$ cat src/rtl/barrier_scheduler.sv
// barrier_scheduler: frame-paced lane scheduler for the barrier generator,
// with a shrinking gap between barriers and a dodged-barrier counter.
module barrier_scheduler #(
    parameter int unsigned GAP_FRAMES    = 60,
    parameter int unsigned MIN_GAP       = 20,
    parameter int unsigned GAP_STEP      = 4,
    parameter int unsigned SPEEDUP_EVERY = 8,
    parameter int unsigned SHOW_FRAMES   = 150,
    parameter logic [15:0] LFSR_SEED     = 16'hACE1
) (
    input  logic        i_clk,
    input  logic        i_rst_n,
    input  logic        i_v_sync,
    input  logic        i_enable,
    input  logic        i_penguin_hit,
    output logic [1:0]  o_active,
    output logic        o_spawn_pulse,
    output logic [15:0] o_dodged_count,
    output logic [7:0]  o_cur_gap
);

    localparam logic [1:0] S_IDLE = 2'd0;
    localparam logic [1:0] S_GAP  = 2'd1;
    localparam logic [1:0] S_SHOW = 2'd2;

    localparam logic [15:0] SEED      = (LFSR_SEED == 16'h0) ? 16'h0001 : LFSR_SEED;
    localparam logic [15:0] MASK      = 16'hB400;
    localparam logic [7:0]  GAP_INIT  = 8'(GAP_FRAMES);
    localparam logic [7:0]  GAP_MIN   = 8'(MIN_GAP);
    localparam logic [8:0]  STEP9     = 9'(GAP_STEP);
    localparam logic [7:0]  SHOW_LAST = 8'(SHOW_FRAMES - 1);
    localparam logic [7:0]  SPD_LAST  = 8'(SPEEDUP_EVERY - 1);

    logic [2:0]  vs_q;
    logic        frame_tick;
    logic [15:0] lfsr_q, lfsr_d;
    logic [1:0]  lane;
    logic [1:0]  state_q, state_d;
    logic [7:0]  frame_q, frame_d;
    logic [7:0]  bar_q, bar_d;
    logic        hit_q, hit_d;
    logic        hit_now;
    logic [1:0]  active_q, active_d;
    logic        spawn_q, spawn_d;
    logic [15:0] dodged_q, dodged_d;
    logic [7:0]  gap_q, gap_d;
    logic [8:0]  gap_diff;
    logic [7:0]  gap_next;

    // vs_q[1:0] synchronize v_sync, vs_q[2] holds the previous synced level
    assign frame_tick = vs_q[1] & ~vs_q[2];

    assign lfsr_d = {1'b0, lfsr_q[15:1]} ^ (lfsr_q[0] ? MASK : 16'h0000);
    assign lane   = (lfsr_q[1:0] == 2'b00) ? 2'b10 : lfsr_q[1:0];

    // Borrow out of the 9-bit difference means the step overshot zero
    assign gap_diff = {1'b0, gap_q} - STEP9;
    assign gap_next = (gap_diff[8] || (gap_diff[7:0] < GAP_MIN)) ? GAP_MIN
                                                                 : gap_diff[7:0];

    assign hit_now = hit_q | i_penguin_hit;

    always_comb begin
        state_d  = state_q;
        frame_d  = frame_q;
        bar_d    = bar_q;
        hit_d    = hit_q;
        active_d = active_q;
        spawn_d  = 1'b0;
        dodged_d = dodged_q;
        gap_d    = gap_q;
        if (!i_enable) begin
            state_d  = S_IDLE;
            frame_d  = 8'd0;
            active_d = 2'b00;
        end else begin
            unique case (state_q)
                S_IDLE: begin
                    state_d  = S_GAP;
                    frame_d  = 8'd0;
                    active_d = 2'b00;
                end
                S_GAP: begin
                    active_d = 2'b00;
                    if (frame_tick) begin
                        if (frame_q == gap_q - 8'd1) begin
                            state_d  = S_SHOW;
                            active_d = lane;
                            spawn_d  = 1'b1;
                            hit_d    = 1'b0;
                            frame_d  = 8'd0;
                        end else begin
                            frame_d = frame_q + 8'd1;
                        end
                    end
                end
                S_SHOW: begin
                    hit_d = hit_now;
                    if (frame_tick) begin
                        if (frame_q == SHOW_LAST) begin
                            state_d  = S_GAP;
                            frame_d  = 8'd0;
                            active_d = 2'b00;
                            if (!hit_now && dodged_q != 16'hFFFF) begin
                                dodged_d = dodged_q + 16'd1;
                            end
                            if (bar_q == SPD_LAST) begin
                                bar_d = 8'd0;
                                gap_d = gap_next;
                            end else begin
                                bar_d = bar_q + 8'd1;
                            end
                        end else begin
                            frame_d = frame_q + 8'd1;
                        end
                    end
                end
                default: begin
                    state_d  = S_IDLE;
                    frame_d  = 8'd0;
                    active_d = 2'b00;
                end
            endcase
        end
    end

    always_ff @(posedge i_clk) begin
        if (!i_rst_n) begin
            vs_q     <= 3'b000;
            lfsr_q   <= SEED;
            state_q  <= S_IDLE;
            frame_q  <= 8'd0;
            bar_q    <= 8'd0;
            hit_q    <= 1'b0;
            active_q <= 2'b00;
            spawn_q  <= 1'b0;
            dodged_q <= 16'd0;
            gap_q    <= GAP_INIT;
        end else begin
            vs_q     <= {vs_q[1:0], i_v_sync};
            lfsr_q   <= lfsr_d;
            state_q  <= state_d;
            frame_q  <= frame_d;
            bar_q    <= bar_d;
            hit_q    <= hit_d;
            active_q <= active_d;
            spawn_q  <= spawn_d;
            dodged_q <= dodged_d;
            gap_q    <= gap_d;
        end
    end

    assign o_active       = active_q;
    assign o_spawn_pulse  = spawn_q;
    assign o_dodged_count = dodged_q;
    assign o_cur_gap      = gap_q;

endmodule

$ cat config.mk
export PLATFORM = ihp-sg13g2
export DESIGN_NAME = barrier_scheduler
export DESIGN_NICKNAME = d
export VERILOG_FILES = /design/src/rtl/barrier_scheduler.sv
export SDC_FILE = /design/constraint.sdc
export NUM_CORES = 1
export LEC_CHECK = 0
export BUFFER_PORTS_ARGS = -buffer_cell sg13g2_buf_2
export CAP_MARGIN = 0
export CORE_MARGIN = 24
export CORE_UTILIZATION = 34
export CTS_CLUSTER_DIAMETER = 60
export CTS_CLUSTER_SIZE = 7
export DETAILED_ROUTE_END_ITERATION = 6
export PLACE_DENSITY = 0.54
export RECOVER_POWER = 50
export SETUP_SLACK_MARGIN = 0.05
export SYNTH_ARGS = -nofsm -noshare
export SYNTH_HDL_FRONTEND = slang
export SYNTH_SLANG_ARGS = --single-unit
$ cat constraint.sdc
create_clock -name i_clk -period 1.7 [get_ports i_clk]
set_input_delay 0.255 -clock i_clk [delete_from_list [all_inputs] [get_ports i_clk]]
set_output_delay 0.255 -clock i_clk [all_outputs]
set_load 0.005 [all_outputs]
* Yosys cells after proc, flatten, opt, wreduce, memory -nomap -nowiden *
Cells that the tools add are included.

storage, ports and cells
  word-level logic and storage cells = 68
  output and inout bits = 27
  register bits = 65

operators by class
  $add $sub $neg = 5
  multiplexer cells = 23
  bitwise operators = 4
  order comparisons = 1
  equality and inequality tests = 10
  reduce and logical (&&, ||, !) cells = 15

operator list
  kind                                                 number
  two-way mux 8 bit                                    6
  two-way mux 2 bit                                    9
  adder 16 x 1 -> 16 bit, second input constant        1
  adder 8 x 1 -> 8 bit, second input constant          2
  two-way mux 16 bit                                   1
  inequality test 16 bit, second input constant        1
  case mux 8 bit (2 select lines)                      1
  AND reduction 4 bit                                  4
  bitwise XOR 15 x 16 -> 16 bit                        1
  AND reduction 5 bit                                  2
  subtractor 8 x 3 -> 9 bit, second input constant     1
  equality test 8 x 3 -> 1 bit, second input constant  1
  equality test 8 bit                                  1
  equality test 8 bit, second input constant           1
  < comparator 8 x 5 -> 1 bit, second input constant   1
  inequality test 2 bit, second input constant         4
  subtractor 8 x 1 -> 8 bit, second input constant     1
  case mux 2 bit (3 select lines)                      1
  AND reduction 2 bit                                  3
  logical NOT 2 bit                                    2
  case mux 2 bit (2 select lines)                      1
  two-way mux 1 bit                                    3
  equality test 2 x 1 -> 1 bit, second input constant  1
  equality test 2 bit, second input constant           1
  other kinds (8)                                      8

* Longest topological paths before layout *
Gate-level depths: netlist (run 1).

  depth after elaboration = 5
  mapped depth = 7
  depth with buffers taken out = 6

* Least setup slack after synthesis (run 1) *
No wires, ideal clock.

  path kind = register -> register
  start = register frame_q[2]
  end = register gap_q[6], in the netlist o_cur_gap[6]
  cell stages (with the launch flop) = 7
  period minus slack after synthesis = 1.387 ns
  arrival time = 1.261 ns
  setup slack = 0.313 ns
  library setup time = 0.126 ns
  cell sequence = dfrbpq_1 -> nor2b_1 -> nand4_1 -> nor4_2 -> nand4_1 -> or4_1 -> a21oi_1

between the ends
  word-level cells in the longest chain between the ends = 2

ends and longest elaborated chain
  element                        RTL line  text
  start, declared                39        logic [7:0] frame_q, frame_d;
  start signal, assigned         143       frame_q <= frame_d;
  equality test 8 bit            100       if (frame_q == SHOW_LAST) begin
  AND reduction 5 bit (no line)  -
  end signal, assigned           149       gap_q <= gap_d;
  end, declared                  46        logic [7:0] gap_q, gap_d;

No other way between the ends.
A chain may end at the register's enable or synchronous reset.

* Worst setup path after layout (run 1) *
  start = register gap_q[4], in the netlist o_cur_gap[4]
  end = register frame_q[1]

between the ends
  word-level cells in the longest chain between the ends = 5

ends and longest elaborated chain
  element                          RTL line  text
  subtractor 8 x 1 -> 8 bit        86        if (frame_q == gap_q - 8'd1) begin
  equality test 8 bit              86
  two-way mux 8 bit                86
  two-way mux 8 bit                85        if (frame_tick) begin
  case mux 8 bit (2 select lines)  77        unique case (state_q)

No other way between the ends. The select of a mux whose other input is x is not followed.

==> impl_metrics.ini, run 1 <==
[die]
well_tap_count = 0
core_um2 = 16000
chipHeight_um = 177
ios = 32
start_util_pct = 35.1
die_area_um2 = 31200
rows = 33
die_w_um = 177

[worst_setup_path]
critPathKind = reg2reg
cpLargestDelayFamily = simple AND/OR/NAND/NOR gates
timing.rr.end = frame_q[1]$_SDFFE_PN0P_
required_ns = 1.90
r2r_setup_slack_ns = 0.26
end_kind = flop
crit_chain = nor3_1, xnor2_1, nor3_1, nand4_1, a21oi_1, nor3_1
critPathMaxFanout = 7
crit_slowest_cell = nor3_1
cp_slowest_stage_delay_ns = 0.25
reg2reg_depth = 6
crit_path_frequent_cell = nor3_1
crit_path_start_kind = flop
r2r-start = o_cur_gap[4]$_SDFFE_PN1P_
arrival_ns = 1.65
cp.buffers_inverters = 0

[place]
gp_congestion = 0.469
portBuffers = 29
dpl.hpwl_mm = 7.14
place_area_um2 = 6380

[timing]
skew_ns = 0.00407
rsz0062_at_grt = false
final-hold-violation-count = 0
max_freq_mhz = 694
relSlewSlack_pct = 87.1
slew_violations = 0
setup_violations = 0
tns_ns = 0
fin_crit_sh_pct = 84.8
min_period_ns = 1.44
tightestPinTransition_ns = 0.323
drv_fanout = 1

[global_route]
grt_max_degree = 17
antenna_found_initial = 0
grt_pass1_wl_mm = 15.5
overflow = 0
grtUsageTotal_pct = 4.40
grt_pass1_vias = 2455

[final_layout]
diodes = 0
fin_area_um2 = 6740
syn_to_final_growth_pct = 20.0
multi_input_area_um2 = 2380
drive_above_1_share_pct = 5.88
regArea_um2 = 3090
final_util_pct = 42.2
fillCellCount = 1016
num-nets-final = 448

[clocking]
htree_levels = 4
cts_buffers = 17
cts_tree = done
clkTransAtPathRegs_ns = 0.03
clockRootBuffer = buf_4
clk_latency_ns = 0.33
hold_buffers = 0
cts_buffer_depth = 2
clkSinkCount = 63

[synth]
yosysWarnings = 1
seq_area_frac_synth_pct = 54.9
synth_cell_types = 27
mappedNetlistArea_um2 = 5620
ys_ff_latch = 63
syn_area_per_cell_um2 = 17.2
yosysTopAreaCellShare_pct = 54.9
ys_top_cells_by_area = dfrbpq_1 (55%), xnor2_1 (5.9%), nor2_1 (4.4%)
synth_area_leader_cell = dfrbpq_1
syn_inst = 326

[route]
dr.first_iter.drc_count = 54
vias = 2391
wl_per_cell_um = 21.3
via_per_inst = 5.41
drc = 0
drt_wl_total_mm = 9.42
ant_nets = 0
first_pass_iters = 4

[outcome]
violations = max-fanout violations
outcome = finished, violations left

[power]
p_per_area_nw_per_um2 = 476
power.leakage_nw = 598
irDropWorstVdd_v = 0.00287

[hold_path]
hold_class = in2reg
min-delay-start = i_v_sync
hold-path-cell-count = 2
hold_end = vs_q[0]$_SDFF_PN0_

[flow_run]
drv_cap = 0
worst max path at each step:
| stage | start | to | cells past startpoint |
|---|---|---|---|
| detailed placement | o_cur_gap[4]$_SDFFE_PN1P_ | o_active[0]$_SDFFE_PN0P_ | 6 |
| finish | o_cur_gap[4]$_SDFFE_PN1P_ | frame_q[1]$_SDFFE_PN0P_ | 6 |
| floorplan | frame_q[2]$_SDFFE_PN0P_ | o_cur_gap[6]$_SDFFE_PN0P_ | 6 |
| CTS | o_cur_gap[4]$_SDFFE_PN1P_ | o_active[0]$_SDFFE_PN0P_ | 6 |
| global placement | o_cur_gap[4]$_SDFFE_PN1P_ | o_active[0]$_SDFFE_PN0P_ | 6 |
| global route | frame_q[4]$_SDFFE_PN0P_ | o_dodged_count[14]$_SDFFE_PN0P_ | 8 |
cell families (layout without fill, tap and decap cells):
family	count (synthesis)	after routing	share of synthesized area [%]
and+or+nand+nor	173	173	28.2
xor gates and xnor gates	35	35	9.04
AOI/OAI and AO/OA	29	29	4.75
DFF	63	63	54.9
muxes	1	1	0.323
other	2	65	0.258
buffers and inverters	23	76	2.52
per-layer routing:
layer | up-vias | wire length [um] | global-route usage (%) | share of wire (%)
Metal5 | - | 0 | 0 | 0
Metal4 | 0 | 136 | 0 | 1.4
Metal3 | 29 | 3860 | 6.76 | 41
Metal2 | 1043 | 5420 | 11.4 | 58
Metal1 | 1319 | - | - | -
Yosys cell counts (all sizes together):
| master | number |
|---|---|
| buf | 9 |
| dfrbpq | 63 |
| nor2 | 34 |
| xnor2 | 23 |
| nor3 | 19 |
| or2 | 4 |
| o21ai | 14 |
| tiehi | 1 |
| nor2b | 9 |
| or3 | 2 |
| and4 | 4 |
| nand2b | 13 |
| xor2 | 12 |
| nand3 | 15 |
| inv | 14 |
| or4 | 1 |
| nand2 | 26 |
| a21o | 1 |
| mux2 | 1 |
| nor4 | 8 |
| a21oi | 14 |
| tielo | 1 |
| and3 | 5 |
| and2 | 18 |
| nand4 | 15 |
power by group:
part	internal (mW)	switching, mW
sequential	2.01	0.00649
combinational	0.0208	0.0443
clock	0.709	0.417
total	2.74	0.468
final cells by class:
type | count | share of cell area (%)
clock buffer | 17 | 5.81
timing repair buffer | 44 | 4.95
multi-input combinational | 238 | 35.3
sequential | 63 | 45.8
clock inverter | 1 | 0.0807
tie | 65 | 7.00
inverter | 14 | 1.13
state kept, by name, summed over array words and instances (netlist names):
signal / cells
o_dodged_count: 16
o_cur_gap: 6
lfsr_q: 16
o_spawn_pulse: 1
frame_q: 8
bar_q: 8
vs_q: 3
hit_q: 1
state_q: 2
o_active: 2
cells in the final DEF, fill, tap and decap left out, types with 16 or more instances in the layout:
master | netlist | layout
tiehi | 1 | 63
buf_1 | 9 | 39
nor3_1 | 19 | 19
buf_8 | 0 | 16
dfrbpq_1 | 63 | 63
nand2_1 | 26 | 26
xnor2_1 | 23 | 23
nor2_1 | 34 | 34
and2_1 | 18 | 18
metrics by stage:
step                std cells  hold WS (ns)  setup slack, ns  total power, mW
floorplan                 389         0.249            0.313             2.08
global placement          423         0.252            0.123             2.10
detailed placement        423         0.256            0.152             2.10
CTS                       441        0.0623            0.130             3.25
global route              442        0.0509            0.112             3.32
finish                    442        0.0786            0.258             3.21
repair_timing:
action                     in CTS  in global routing
gates resized for setup         0                  0
setup endpoints to repair       0                  3
setup buffers                   0                  1
Note: power is estimated with default switching activity, not from simulation.
==> run 2: changes to the inputs <==
--- a/config.mk
+++ b/config.mk
@@ -12,7 +12,7 @@
 export CTS_CLUSTER_DIAMETER = 60
 export CTS_CLUSTER_SIZE = 7
 export DETAILED_ROUTE_END_ITERATION = 6
-export PLACE_DENSITY = 0.54
+export PLACE_DENSITY = 0.56
 export RECOVER_POWER = 50
 export SETUP_SLACK_MARGIN = 0.05
 export SYNTH_ARGS = -nofsm -noshare
==> constraint.sdc (replaced) <==
create_clock -name i_clk -period 1.2 [get_ports i_clk]
set_input_delay 0.18 -clock i_clk [delete_from_list [all_inputs] [get_ports i_clk]]
set_output_delay 0.18 -clock i_clk [all_outputs]
set_load 0.005 [all_outputs]
==> run 2 against run 1 <==
- the run ends with max-fanout violations, negative setup slack unresolved
- routed wire length grew 13%
- non-clock buffer count rose by 76
- flip-flop and latch count unchanged
- critical path depth up 3
- combinational power is 66% higher
- global-route usage grew 0.45 points
- via count increased by 14%
- fmax increased by 6.7%
- worst setup slack worse by 0.41 ns
- critical endpoint is now o_cur_gap[6]$_SDFFE_PN0P_
==> impl_metrics.ini, run 2 (synthesized netlist as in run 1, its figures left out) <==
[timing]
whs_ns = 0.0990
skew_ns = 0.00600
tns_ns = -2.56
rsz0062_at_grt = true
max_freq_mhz = 740
relSlewSlack_pct = 91.3
fin_ws_ns = -0.151
slew_violations = 0
fin_crit_sh_pct = 113
min_period_ns = 1.35
setup_violations = 37
final-hold-violation-count = 0
drv_fanout = 1
tightestPinTransition_ns = 0.219

[worst_setup_path]
arrival_ns = 1.56
required_ns = 1.41
cp_slowest_stage_delay_ns = 0.20
cp.buffers_inverters = 3
critPathKind = reg2reg
end_kind = flop
crit_path_start_kind = flop
cpLargestDelayFamily = simple AND/OR/NAND/NOR gates
crit_slowest_cell = nor4_2
critPathMaxFanout = 4
crit_chain = nor2b_2, buf_1, nand4_1, nor4_2, nand4_1, buf_2, buf_1, o21ai_1, a21oi_1

[power]
switching_share_pct = 15.0
irDropWorstVdd_v = 0.0128
p_int_mw = 4.02
p_per_area_nw_per_um2 = 603
clkPwrFrac_pct = 37.4
power_switching_mw = 0.708
total_power_mw = 4.73
power_frac_comb_pct = 2.3
seq_power_share_pct = 60.4
power.leakage_nw = 540

[global_route]
grt_max_degree = 17
grt_pass1_wl_mm = 16.9
antenna_found_initial = 0
overflow = 0
grtUsageTotal_pct = 4.86
grt_pass1_vias = 2708

[route]
first_pass_iters = 4
via_per_inst = 5.14
drt_wl_total_mm = 10.7
dr.first_iter.drc_count = 175
drc = 0
vias = 2736
ant_nets = 0
wl_per_cell_um = 20.1

[die]
die_area_um2 = 31200
start_util_pct = 35.1
die_w_um = 177
core_um2 = 16000
chipHeight_um = 177
ios = 32
rows = 33
well_tap_count = 0

[clocking]
clkSinkCount = 63
cts_buffers = 17
clk_latency_ns = 0.33
cts_buffer_depth = 2
cts_tree = done
clockRootBuffer = buf_4
htree_levels = 4
clkTransAtPathRegs_ns = 0.03

[final_layout]
layout_commonest_cell = buf_1
num-nets-final = 524
fillCellCount = 975
drive_above_1_share_pct = 22.4
multi_input_area_um2 = 2590
diodes = 0
syn_to_final_growth_pct = 39.7
instances_no_fill = 532
regArea_um2 = 3110
final_cell_mix = buf_1 (83), tiehi (63), dfrbpq_1 (51), buf_2 (41), nor2_1 (28)

[place]
dp_slack_ns = -0.163
portBuffers = 29
gp_congestion = 0.476
dpl.hpwl_mm = 7.82
dp_cells = 484

[outcome]
outcome = finished, violations left
violations = max-fanout violations, negative setup slack

[hold_path]
hold_class = in2reg

[flow_run]
drv_cap = 0
run 2: cell count changes in the layout (fill, tap and decap cells not counted), moves of 4 or more:
| cell | delta |
|---|---|
| buf_8 | +6 |
| nor4_1 | -4 |
| a21oi_2 | +4 |
| buf_2 | +37 |
| nor2_1 | -6 |
| nor2_2 | +6 |
| nor3_2 | +15 |
| nor4_2 | +4 |
| nor3_1 | -15 |
| dfrbpq_2 | +12 |
| dfrbpq_1 | -12 |
| a21oi_1 | -4 |
| buf_1 | +44 |
run 2: timing repair:
item | CTS | global route
hold buffers | 1 | 0
pin swaps | 41 | 19
endpoints found under the hold margin | 1 | 0
gates cloned | 0 | 0
setup buffers | 10 | 9
endpoints found under the setup margin | 39 | 43
gates resized for setup | 32 | 18
run 2: worst paths after layout:
kind,to,startpoint,slack (ns),cells past startpoint
hold / removal,o_dodged_count[7]$_SDFFE_PN0P_,i_rst_n,0.1,3
setup reg to reg,o_cur_gap[6]$_SDFFE_PN0P_,vs_q[1]$_SDFF_PN0_,-0.15,9
hold reg to reg,lfsr_q[14]$_SDFF_PN0_,lfsr_q[15]$_SDFF_PN1_,0.26,1
setup / recovery,o_cur_gap[6]$_SDFFE_PN0P_,vs_q[1]$_SDFF_PN0_,-0.15,9
run 2: power by group through the flow:
stage	clock [mW]	combinational, mW	sequential (mW)
finish	1.77	0.108	2.86
global route	1.91	0.125	2.86
CTS	1.81	0.106	2.85
detailed placement	0	0.0999	2.88
global placement	0	0.0993	2.88
floorplan	0	0.0700	2.88
run 2: cell type report:
type | count | area share [%]
flip-flops and latches | 63 | 39.6
multi-input cells | 238 | 32.9
repair buffers | 120 | 14.1
clock buffers | 31 | 6.29
tie cells | 65 | 6.01
inverters | 14 | 0.994
clock inverters | 1 | 0.0694
run 2: tightest hold or removal path, delay by kind of cell:
family | cells | cell delay, ns
simple gates | 1 | 0.06
compound gates | 1 | 0.04
buf+inv | 1 | 0.11
run 2: per-layer routing:
| layer | global-route usage, % | share of wire [%] | wire length (um) | up-vias |
|---|---|---|---|---|
| Metal5 | 0 | 0 | 0 | - |
| Metal4 | 0 | 3.5 | 376 | 0 |
| Metal3 | 7.24 | 40 | 4290 | 66 |
| Metal2 | 12.8 | 56 | 6010 | 1183 |
| Metal1 | - | - | - | 1487 |
run 2: per-stage QoR:
| step | utilization, % | instance area [um^2] |
|---|---|---|
| 2_1_floorplan | - | 6160 |
| 3_3_place_gp | 43.4 | 6940 |
| 3_5_place_dp | 43.4 | 6940 |
| 4_1_cts | 48.2 | 7710 |
| 5_1_grt | 49.1 | 7850 |
| 6_report | 49.1 | 7850 |
==> run 3: changes to the inputs <==
--- a/config.mk
+++ b/config.mk
@@ -10,7 +10,7 @@
 export CORE_MARGIN = 24
 export CORE_UTILIZATION = 34
 export CTS_CLUSTER_DIAMETER = 60
-export CTS_CLUSTER_SIZE = 7
+export CTS_CLUSTER_SIZE = 5
 export DETAILED_ROUTE_END_ITERATION = 6
 export PLACE_DENSITY = 0.56
 export RECOVER_POWER = 50
==> constraint.sdc (replaced) <==
create_clock -name i_clk -period 1.2 [get_ports i_clk]
set_input_delay 0.36 -clock i_clk [delete_from_list [all_inputs] [get_ports i_clk]]
set_output_delay 0.36 -clock i_clk [all_outputs]
set_load 0.005 [all_outputs]
==> run 3 against run 2 <==
- the flow still finishes with violations (max-fanout violations, negative setup slack)
- cell count grew 0.19%
- global-route usage is essentially flat
- clock skew grew 0.0093 ns
- hold slack gained 0.078 ns
- die area unchanged
- fmax increased by 4.1%
- sequential power is essentially flat
- total power decreased by 0.38%
- count of clock-buffer cells in the layout down 1
- sequential share of layout area is 0.083 points higher
- design area down 0.21%
- worst setup slack gained 0.053 ns
- largest power group unchanged
==> impl_metrics.ini, run 3 (synthesized netlist as in run 1, its figures left out) <==
[worst_setup_path]
crit_chain = nor2b_2, nand4_1, nor4_2, buf_2, buf_8, buf_2, nand2_1, xor2_1, nor3_1
required_ns = 1.41
crit_slowest_cell = dfrbpq_1
r2r-start = vs_q[1]$_SDFF_PN0_
critPathMaxFanout = 5
crit_path_frequent_cell = buf_2
end_kind = flop
cp_slowest_stage_delay_ns = 0.18
crit_path_start = vs_q[1]$_SDFF_PN0_
arrival_ns = 1.50
crit_path_start_kind = flop
critPathKind = reg2reg

[route]
wl_metal3_mm = 4.19
metal2_length_mm = 6.16
drc = 0
dr.first_iter.drc_count = 95
wl_per_cell_um = 19.7
wl_metal4_um = 156
via_per_inst = 5.08
first_pass_iters = 4
vias = 2706
drt_wl_total_mm = 10.5
ant_nets = 0
top_layer = Metal4

[global_route]
overflow = 0
grt_pass1_wl_mm = 17.1
grtUsageTotal_pct = 4.82
grt_pass1_vias = 2754
antenna_found_initial = 0
grt_max_degree = 17

[die]
start_util_pct = 35.1
core_um2 = 16000
die_w_um = 177
chipHeight_um = 177
die_area_um2 = 31200
ios = 32
rows = 33
well_tap_count = 0

[final_layout]
num-nets-final = 526
drive_above_1_share_pct = 22.3
diodes = 0
final_util_pct = 49.0
regArea_um2 = 3110
multi_input_area_um2 = 2560
layout_commonest_cell = buf_1
syn_to_final_growth_pct = 39.4
final_cell_mix = buf_1 (80), tiehi (63), dfrbpq_1 (51), buf_2 (44), nor2_1 (29)
fillCellCount = 960
instances_no_fill = 533

[clocking]
cts_buffers = 17
cts_buffer_depth = 2
clkSinkCount = 63
clockRootBuffer = buf_4
clkTransAtPathRegs_ns = 0.03
clk_latency_ns = 0.34
hold_buffers = 0
htree_levels = 4
cts_tree = done

[hold_path]
min-delay-start = i_v_sync
hold_class = in2reg

[place]
gp_congestion = 0.474
dp_cells = 481
portBuffers = 29
dpl.hpwl_mm = 7.74

[timing]
relSlewSlack_pct = 90.3
slew_violations = 0
fin_crit_sh_pct = 108
skew_ns = 0.0153
rsz0062_at_grt = true
whs_ns = 0.177
setup_violations = 30
min_period_ns = 1.30
tightestPinTransition_ns = 0.243
final-hold-violation-count = 0
max_freq_mhz = 771
drv_fanout = 1
fin_ws_ns = -0.0976

[outcome]
outcome = finished, violations left
violations = max-fanout violations, negative setup slack

[power]
irDropWorstVdd_v = 0.00596
power.leakage_nw = 543
total_power_mw = 4.71
p_per_area_nw_per_um2 = 602

[flow_run]
drv_cap = 0
run 3: worst max-delay path: cells and delay by family (launching register included):
kind / cells / cell delay, ns
xor gates and xnor gates: 1 / 0.11
DFF: 1 / 0.18
and+or+nand+nor: 5 / 0.59
buffers and inverters: 3 / 0.28
run 3: layout make-up:
type | count | area share (%)
Clock inverter | 1 | 0.0695
Sequential cell | 63 | 39.7
Tie cell | 65 | 6.02
Timing Repair Buffer | 122 | 14.3
Clock buffer | 30 | 6.21
Inverter | 14 | 1.04
Multi-Input combinational cell | 238 | 32.7
run 3: timing repair:
action	4_1_cts	5_1_grt
pin swaps	34	22
gates resized for setup	18	21
setup endpoints to repair	44	47
setup buffers	9	15
gates cloned	0	0
run 3: metrics by stage:
stage	TNS, ns	setup slack, ns	cell area [um^2]
detailed placement	-3.22	-0.164	6960
CTS	-1.50	-0.118	7630
finish	-1.44	-0.0976	7830
global placement	-2.89	-0.190	6960
floorplan	-0.978	-0.168	6180
global route	-5.60	-0.241	7830
run 3: where the power goes:
part / switching, mW / total [mW] / internal (mW)
Clock: 0.619 / 1.75 / 1.13
Sequential: 0.00833 / 2.86 / 2.85
Combinational: 0.0702 / 0.110 / 0.0400
Total: 0.697 / 4.71 / 4.01
run 3: metal layers:
| metal | global-route usage, % | vias up |
|---|---|---|
| Metal1 | - | 1489 |
| Metal2 | 13.0 | 1171 |
| Metal4 | 0 | 0 |
| Metal5 | 0 | - |
| Metal3 | 7.00 | 46 |
run 3: path summary, 6_finish.rpt:
check	to	slack [ns]	depth (start not counted)
worst max-delay path	bar_q[3]$_SDFFE_PN0P_	-0.1	9
worst min-delay path	vs_q[0]$_SDFF_PN0_	0.18	2
worst max register to register	bar_q[3]$_SDFFE_PN0P_	-0.1	9
worst min register to register	lfsr_q[4]$_SDFF_PN0_	0.26	1
